==> src/rtl/mem_wb_stage.sv <==
// mem_wb_stage: rv32i writeback stage.
// Captures instructions leaving the memory stage, waits for the data-memory
// response on loads, extracts/extends load data and presents one register-file
// write per retired instruction. Stalls the memory stage while a load is open.
// Optional feature macro: MEM_WB_INSTRET_EN adds a 64-bit retired-instruction
// counter on port instret.
module mem_wb_stage (
  input  logic        clk,
  input  logic        rst,
  input  logic        mem_valid,
  output logic        wb_ready,
  input  logic        mem_load_regfile,
  input  logic [3:0]  mem_regfilemux_sel,
  input  logic [4:0]  mem_rd,
  input  logic [31:0] mem_alu_out,
  input  logic        mem_br_en,
  input  logic [31:0] mem_u_imm,
  input  logic [31:0] mem_pc,
  input  logic        dmem_resp,
  input  logic [31:0] dmem_rdata,
  output logic [4:0]  rd_wb,
  output logic        load_regfile_wb,
  output logic [31:0] regfilemux_out_wb
`ifdef MEM_WB_INSTRET_EN
  ,
  output logic [63:0] instret
`endif
);

  typedef enum logic [1:0] {
    ST_EMPTY = 2'd0,
    ST_HOLD  = 2'd1,
    ST_WAIT  = 2'd2
  } state_t;

  state_t      state_q, state_d;
  logic        lr_q, lr_d;
  logic [3:0]  sel_q, sel_d;
  logic [4:0]  rd_q, rd_d;
  logic [31:0] alu_q, alu_d;
  logic        br_q, br_d;
  logic [31:0] uimm_q, uimm_d;
  logic [31:0] pc_q, pc_d;
  logic [31:0] rdata_q, rdata_d;

  logic        capture;
  logic        capture_is_load;
  logic        holding;
  logic [7:0]  load_byte;
  logic [15:0] load_half;
  logic [31:0] wb_value;

  // Only a pending load response blocks new instructions.
  assign wb_ready = (state_q != ST_WAIT);
  assign capture  = mem_valid && wb_ready;
  assign holding  = (state_q == ST_HOLD);

  // Decode whether the incoming instruction needs a data-memory response.
  always_comb begin
    capture_is_load = 1'b0;
    case (mem_regfilemux_sel)
      4'd3, 4'd5, 4'd6, 4'd7, 4'd8: capture_is_load = 1'b1;
      default:                      capture_is_load = 1'b0;
    endcase
  end

  // Next-state and held-field update; dmem_resp only matters in WAIT.
  always_comb begin
    state_d = state_q;
    lr_d    = lr_q;
    sel_d   = sel_q;
    rd_d    = rd_q;
    alu_d   = alu_q;
    br_d    = br_q;
    uimm_d  = uimm_q;
    pc_d    = pc_q;
    rdata_d = rdata_q;
    case (state_q)
      ST_EMPTY, ST_HOLD: begin
        if (capture) begin
          lr_d    = mem_load_regfile;
          sel_d   = mem_regfilemux_sel;
          rd_d    = mem_rd;
          alu_d   = mem_alu_out;
          br_d    = mem_br_en;
          uimm_d  = mem_u_imm;
          pc_d    = mem_pc;
          state_d = capture_is_load ? ST_WAIT : ST_HOLD;
        end else begin
          state_d = ST_EMPTY;
        end
      end
      ST_WAIT: begin
        if (dmem_resp) begin
          rdata_d = dmem_rdata;
          state_d = ST_HOLD;
        end
      end
      default: state_d = ST_EMPTY;
    endcase
  end

  // Load lane extraction and writeback source select from held registers.
  always_comb begin
    load_byte = rdata_q[{alu_q[1:0], 3'b000} +: 8];
    load_half = alu_q[1] ? rdata_q[31:16] : rdata_q[15:0];
    wb_value  = 32'd0;
    case (sel_q)
      4'd0: wb_value = alu_q;
      4'd1: wb_value = {31'd0, br_q};
      4'd2: wb_value = uimm_q;
      4'd3: wb_value = rdata_q;
      4'd4: wb_value = pc_q + 32'd4;
      4'd5: wb_value = {{24{load_byte[7]}}, load_byte};
      4'd6: wb_value = {24'd0, load_byte};
      4'd7: wb_value = {{16{load_half[15]}}, load_half};
      4'd8: wb_value = {16'd0, load_half};
      default: wb_value = 32'd0;
    endcase
  end

  // Register-file port is driven only while an instruction is held.
  always_comb begin
    rd_wb             = holding ? rd_q : 5'd0;
    load_regfile_wb   = holding && lr_q && (rd_q != 5'd0);
    regfilemux_out_wb = holding ? wb_value : 32'd0;
  end

  // State and held-field registers; reset drops any outstanding load.
  always_ff @(posedge clk or posedge rst) begin
    if (rst) begin
      state_q <= ST_EMPTY;
      lr_q    <= 1'b0;
      sel_q   <= 4'd0;
      rd_q    <= 5'd0;
      alu_q   <= 32'd0;
      br_q    <= 1'b0;
      uimm_q  <= 32'd0;
      pc_q    <= 32'd0;
      rdata_q <= 32'd0;
    end else begin
      state_q <= state_d;
      lr_q    <= lr_d;
      sel_q   <= sel_d;
      rd_q    <= rd_d;
      alu_q   <= alu_d;
      br_q    <= br_d;
      uimm_q  <= uimm_d;
      pc_q    <= pc_d;
      rdata_q <= rdata_d;
    end
  end

`ifdef MEM_WB_INSTRET_EN
  logic [63:0] instret_q, instret_d;

  // Every HOLD cycle is exactly one retirement, write or not.
  always_comb begin
    instret_d = instret_q + {63'd0, holding};
  end

  // Retired-instruction counter register.
  always_ff @(posedge clk or posedge rst) begin
    if (rst) begin
      instret_q <= 64'd0;
    end else begin
      instret_q <= instret_d;
    end
  end

  assign instret = instret_q;
`endif

endmodule

==> config.mk <==
export PLATFORM = ihp-sg13g2
export DESIGN_NAME = mem_wb_stage
export DESIGN_NICKNAME = d
export VERILOG_FILES = /design/src/rtl/mem_wb_stage.sv
export SDC_FILE = /design/constraint.sdc
export NUM_CORES = 1
export LEC_CHECK = 0
export ABC_AREA = 1
export BUFFER_PORTS_ARGS = -buffer_cell sg13g2_buf_1
export CAP_MARGIN = 10
export CORE_MARGIN = 20
export CORE_UTILIZATION = 45
export CTS_CLUSTER_SIZE = 7
export DETAILED_ROUTE_END_ITERATION = 8
export PLACE_DENSITY = 0.73
export SLEW_MARGIN = 30
export SYNTH_ARGS = -nofsm -noshare
export SYNTH_HDL_FRONTEND = slang
export SYNTH_SLANG_ARGS = --single-unit
==> constraint.sdc <==
create_clock -name clk -period 3.3 [get_ports clk]
set_clock_uncertainty 0.2 [all_clocks]
set_input_delay 0.165 -clock clk [delete_from_list [all_inputs] [get_ports clk]]
set_output_delay 0.165 -clock clk [all_outputs]
set_load 0.02 [all_outputs]
==> results.sh, run 1 <==
export IMPL_synth_cell_area_sq_mm=0.0131
export IMPL_crit_type="reg2out"
export IMPL_drt_iter0_drc=441
export IMPL_start_kind="register"
export IMPL_wl_per_cell_um=28.7
export IMPL_required_ns=2.93
export IMPL_end_kind="primary output"
export IMPL_critPathMaxFanout=3
export IMPL_taps=0
export IMPL_insertion_delay_ns=0.37
export IMPL_place_hpwl_um=26300
export IMPL_portBuffers=181
export IMPL_grt_antenna_before_repair=0
export IMPL_syn_nets=966
export IMPL_yosys_warnings=1
export IMPL_clockBufferDepth=3
export IMPL_syn_area_per_cell_sq_um=15.9
export IMPL_hp_start="mem_valid"
export IMPL_diodes=0
export IMPL_ys_seq_area_frac=0.528
export IMPL_min_path_type="in2reg"
export IMPL_first_global_vias=7677
export IMPL_cp_arrival_ns=2.85
export IMPL_leakage_nw=762
export IMPL_regToRegStartpoint="state_q[1]"
export IMPL_fin_crit_ns=3.22
export IMPL_max_slew_margin=0.789
export IMPL_vias=7458
export IMPL_final_antenna_net_count=0
export IMPL_violations="max-fanout violations"
export IMPL_fmax_mhz=311
export IMPL_io_pins=182
export IMPL_fin_nets=1393
export IMPL_path_clk_slew_ns=0.03
export IMPL_numCtsBuffers=49
export IMPL_outcome="complete, but fails checks"
export IMPL_syn2layout_area_growth_pct=43.1
export IMPL_routed_via_density=5.91
export IMPL_min_to="alu_q[31]"
export IMPL_fill_cells=1333
export IMPL_die_w_um=210
export IMPL_overflow=0
export IMPL_ys_ff_latch=141
export IMPL_die_area_sq_mm=0.0443
export IMPL_cts_sinks=141
export IMPL_period_share=0.976
export IMPL_cts_tree="built"
export IMPL_grt_pass1_wl_um=54100
export IMPL_setup_tns_ns=0
export IMPL_r2r_end="state_q[1]"
export IMPL_r2r_slack_ns=1.50
export IMPL_gr_usage_all_layers=0.108
export IMPL_cts_max_level=5
export IMPL_place_congestion=0.556
export IMPL_cap_violations=0
export IMPL_ir_worst_vdd_mv=5.96
export IMPL_firstDrtPassIters=4
export IMPL_rr_worst_depth=7
export IMPL_rsz0062_at_grt="true"
export IMPL_worstHoldPathCells=3
export IMPL_grt_max_degree=17
export IMPL_cts_root_buf="buf_8"
export IMPL_finalWirelength_um=36100
export IMPL_worst_pin_slew_ns=0.530
export IMPL_drv_fanout=1
export IMPL_post_dp_cell_area_sq_mm=0.0147
export IMPL_core_area_sq_mm=0.0283
export IMPL_dr_wl_metal4_um=2140
export IMPL_yosys_cell_types_count=25
export IMPL_setup_violations_final=0
export IMPL_powerDensity_mw_per_mm2=311
export IMPL_row_count=44
export IMPL_routedLengthmetal2_um=18300
export IMPL_wl_metal3_um=15700
export IMPL_hold_viol=0
export IMPL_fin_area_sq_mm=0.0187
export IMPL_die_h_um=210
export IMPL_synth_cells=823
export IMPL_finalMaxSlewViolations=0
export IMPL_drive_above_1_share=0.0555
export IMPL_start_util=0.463
export IMPL_drcViolationCount=0
metal layers:
layer,share of wire,vias up,GRT usage
Metal1,-,3721,-
Metal2,0.51,3450,0.274
Metal3,0.43,285,0.166
Metal4,0.059,2,0.00577
Metal5,0.00044,-,0
area by class of cell:
| class | count | area [sq um] | share of cell area |
|---|---|---|---|
| clock buffers | 49 | 1500 | 0.0804 |
| clock inverters | 13 | 70.8 | 0.00378 |
| multi-input cells | 534 | 5280 | 0.282 |
| flip-flops and latches | 141 | 6910 | 0.369 |
| inverters | 103 | 564 | 0.0302 |
| repair buffers | 421 | 4380 | 0.234 |
metrics by stage:
stage	instances	setup WS (ns)	hold slack [ns]	power [mW]	util
final	1261	0.0802	0.0473	5.81	0.662
after global routing	1261	-0.148	0.0334	6.01	0.662
after CTS	1251	0.0279	0.0414	5.78	0.658
after detailed placement	1044	0.261	0.0877	3.60	0.519
after global placement	1044	0.361	0.0836	3.58	0.519
after floorplan	823	0.321	0.0467	3.33	-
how the worst max path moves through the flow:
stage,depth (start not counted),start,end,slack [ns]
global route,17,pc_q[3],regfilemux_out_wb[31],-0.15
floorplan,1,rst,alu_q[0],0.32
CTS,17,pc_q[3],regfilemux_out_wb[31],0.03
finish,17,pc_q[2],regfilemux_out_wb[31],0.08
global placement,17,pc_q[3],regfilemux_out_wb[31],0.36
detailed placement,17,pc_q[3],regfilemux_out_wb[31],0.26
sequential cells by signal (all words and copies together), names as in the netlist:
name and count:
alu_q 32, state_q 2, pc_q 32, sel_q 4
uimm_q 32, br_q 1, rd_q 5, lr_q 1
rdata_q 32
Yosys cell counts:
cell type  instances  area [sq um]
dfrbpq_1         141          6910
a21oi_1          112          1020
nor2_1           105           762
inv_1            102           555
nand2_1           92           668
mux2_1            69          1250
buf_1             43           312
o21ai_1           43           390
nand3_1           29           263
nor3_1            19           172
nor2b_1           18           163
a22oi_1           11           119
a221oi_1          10           145
nor3_2             6          98.0
nand4_1            5          54.4
nor4_1             4          43.5
nand2b_1           3          27.2
and2_1             2          18.1
buf_4              2          29.0
nand2_2            2          21.8
a21o_1             1          12.7
a21oi_2            1          14.5
inv_2              1          7.26
nand3b_1           1          12.7
xnor2_1            1          14.5
where the power goes:
group	internal, mW	switching (mW)
Combinational	0.403	0.490
Sequential	2.70	0.130
Clock	1.45	0.636
critical path, stage by stage (launching register included):
cell and delay, ns:
dfrbpq_2 0.19, nand2_2 0.07, nor3_2 0.12, nand4_1 0.15, nor3_2 0.15, nand4_1 0.17, nor3_2 0.14, nand4_1 0.18
nor3_2 0.15, nand3_1 0.16, nor3_2 0.15, nand3_1 0.16, nor3_2 0.17, buf_2 0.12, nand3_1 0.10, nand3_1 0.10
a21oi_2 0.10, buf_8 0.10
cell families (layout without fill, tap and decap cells):
| group | count (synthesis) | in the layout | share of synthesized area |
|---|---|---|---|
| DFF | 141 | 141 | 0.528 |
| AOI/OAI and AO/OA | 178 | 178 | 0.130 |
| muxes | 69 | 69 | 0.0957 |
| xor gates and xnor gates | 1 | 1 | 0.00111 |
| buffers and inverters | 148 | 586 | 0.0691 |
| and+or+nand+nor | 286 | 286 | 0.176 |
what timing repair did:
item / CTS / global route
resized for setup: 0 / 12
pin swaps: 3 / 14
endpoints found under the setup margin: 4 / 5
setup buffers: 3 / 10
hold buffers: 142 / 0
endpoints found under the hold margin: 144 / 0
cells in the final DEF (no fill, tap or decap):
master	netlist	final
a21o_1	1	1
a21oi_1	112	110
a21oi_2	1	3
a221oi_1	10	10
a22oi_1	11	11
and2_1	2	2
buf_1	43	274
buf_16	0	16
buf_2	0	3
buf_8	0	35
dfrbpq_1	141	139
dfrbpq_2	0	2
dlygate4sd3_1	0	142
inv_1	102	114
inv_2	1	2
mux2_1	69	69
nand2_1	92	91
nand2_2	2	3
nand2b_1	3	3
nand3_1	29	29
nand3b_1	1	1
nand4_1	5	5
nor2_1	105	105
nor2b_1	18	18
nor3_1	19	19
nor3_2	6	6
nor4_1	4	4
o21ai_1	43	43
xnor2_1	1	1
Note: power is estimated with default switching activity, not from simulation.
==> run 2, diff against run 1 <==
==> constraint.sdc (replaced) <==
create_clock -name clk -period 3.3 [get_ports clk]
set_clock_uncertainty 0.2 [all_clocks]
set_input_delay 0 -clock clk [delete_from_list [all_inputs] [get_ports clk]]
set_output_delay 0 -clock clk [all_outputs]
set_load 0.02 [all_outputs]
==> run 2 against run 1 <==
Effect of this change: the flow finishes with violations (negative hold slack, max-fanout violations); via count increased by 15%; register-to-register slack got worse by 0.13 ns; die area unchanged; total power increased by 2.9%; largest power group unchanged; highest routed layer unchanged.
==> results.sh, run 2 (synthesis results as in run 1) <==
export IMPL_start_kind="register"
export IMPL_violations="negative hold slack, max-fanout violations"
export IMPL_final_cell_mix="buf_1 (280), dlygate4sd3_1 (275), dfrbpq_1 (139)"
export IMPL_io_pins=182
export IMPL_portBuffers=181
export IMPL_drcViolationCount=0
export IMPL_place_ws_ns=0.333
export IMPL_diodes=0
export IMPL_setup_tns_ns=0
export IMPL_cp_arrival_ns=3.04
export IMPL_grt_pass1_wl_um=58600
export IMPL_first_global_vias=8043
export IMPL_finalWirelength_um=42300
export IMPL_row_count=44
export IMPL_firstDrtPassIters=5
export IMPL_syn2layout_area_growth_pct=60.2
export IMPL_regToRegStartpoint="state_q[1]"
export IMPL_die_w_um=210
export IMPL_path_clk_slew_ns=0.02
export IMPL_post_layout_nonfiller_instances=1402
export IMPL_fin_crit_ns=3.24
export IMPL_ir_worst_vdd_mv=3.53
export IMPL_overflow=0
export IMPL_numCtsBuffers=49
export IMPL_worst_pin_slew_ns=0.623
export IMPL_place_hpwl_um=26400
export IMPL_final_antenna_net_count=0
export IMPL_wl_per_cell_um=30.2
export IMPL_routed_via_density=6.10
export IMPL_fmax_mhz=309
export IMPL_powerDensity_mw_per_mm2=285
export IMPL_vias=8547
export IMPL_fin_nets=1534
export IMPL_cts_tree="built"
export IMPL_worstHoldPathCells=4
export IMPL_insertion_delay_ns=0.37
export IMPL_gr_usage_all_layers=0.117
export IMPL_max_slew_margin=0.751
export IMPL_leakage_nw=686
export IMPL_outcome="complete, but fails checks"
export IMPL_setup_violations_final=0
export IMPL_end_kind="primary output"
export IMPL_crit_type="reg2out"
export IMPL_drive_above_1_share=0.0535
export IMPL_min_path_type="in2reg"
export IMPL_period_share=0.982
export IMPL_taps=0
export IMPL_drv_fanout=1
export IMPL_min_to="pc_q[18]"
export IMPL_hold_ws_ns=-0.000930
export IMPL_die_h_um=210
export IMPL_cts_root_buf="buf_8"
export IMPL_cap_violations=0
export IMPL_r2r_slack_ns=1.37
export IMPL_cts_sinks=141
export IMPL_grt_max_degree=17
export IMPL_critPathMaxFanout=4
export IMPL_hp_start="mem_pc[18]"
export IMPL_r2r_end="rd_q[3]"
export IMPL_finalMaxSlewViolations=0
export IMPL_required_ns=3.10
export IMPL_cts_max_level=5
export IMPL_worst_slack_ns=0.0587
export IMPL_clockBufferDepth=3
export IMPL_die_area_sq_mm=0.0443
export IMPL_start_util=0.463
export IMPL_layout_commonest_cell="buf_1"
export IMPL_drt_iter0_drc=626
export IMPL_place_congestion=0.555
export IMPL_place_inst=1048
export IMPL_rsz0062_at_grt="true"
export IMPL_hold_viol=1
export IMPL_grt_antenna_before_repair=0
export IMPL_core_area_sq_mm=0.0283
export IMPL_rr_worst_depth=7
==> run 2: timing repair <==
item	4_1_cts	5_1_grt
setup buffers	2	16
gates resized for setup	0	18
hold buffers	224	51
hold endpoints to repair	163	50
pin swaps	2	11
endpoints found under the setup margin	1	5
==> run 2: power breakdown <==
group | total, mW | internal, mW | switching (mW)
Combinational | 1.03 | 0.502 | 0.531
Sequential | 2.84 | 2.70 | 0.138
Clock | 2.10 | 1.45 | 0.654
==> run 2: worst max-delay path, cell delays in order (launching register included) <==
cell	delay (ns)
dfrbpq_2	0.18
nand2_2	0.08
nor3_2	0.13
nand4_1	0.18
nor3_2	0.16
nand4_1	0.21
nor3_2	0.12
nand4_1	0.18
nor3_2	0.15
nand3_1	0.21
nor3_2	0.17
nand3_1	0.19
nor3_2	0.18
nand2_2	0.08
nand2_1	0.05
nand3_1	0.15
a21oi_2	0.12
buf_2	0.13
==> run 2: layer usage <==
metal	GRT usage	wire, um	up-vias
Metal1	-	-	3997
Metal2	0.299	21000	3983
Metal3	0.174	17100	559
Metal4	0.00975	4090	8
Metal5	0	46	-
==> run 2: worst max-delay path by stage <==
stage	slack, ns	cells after the start	startpoint	to
6_report	0.06	17	pc_q[3]	regfilemux_out_wb[31]
5_1_grt	-0.17	18	pc_q[3]	regfilemux_out_wb[30]
4_1_cts	0.07	17	pc_q[3]	regfilemux_out_wb[31]
3_5_place_dp	0.33	17	pc_q[3]	regfilemux_out_wb[31]
3_3_place_gp	0.42	17	pc_q[3]	regfilemux_out_wb[31]
2_1_floorplan	0.49	1	rst	alu_q[0]
==> run 2: area by class of cell <==
| cell class | count | area (sq um) |
|---|---|---|
| Inverter | 103 | 566 |
| Clock buffer | 49 | 1500 |
| Timing Repair Buffer | 562 | 6620 |
| Clock inverter | 13 | 70.8 |
| Fill cell | 1110 | 7300 |
| Sequential cell | 141 | 6910 |
| Multi-Input combinational cell | 534 | 5290 |
==> run 2: through the flow <==
| stage | power (mW) | utilization | cell area, sq um |
|---|---|---|---|
| after CTS | 5.85 | 0.706 | 19900 |
| after detailed placement | 3.60 | 0.520 | 14700 |
| after floorplan | 3.33 | - | 13100 |
| after global placement | 3.58 | 0.520 | 14700 |
| after global routing | 6.17 | 0.742 | 21000 |
| final | 5.98 | 0.742 | 21000 |
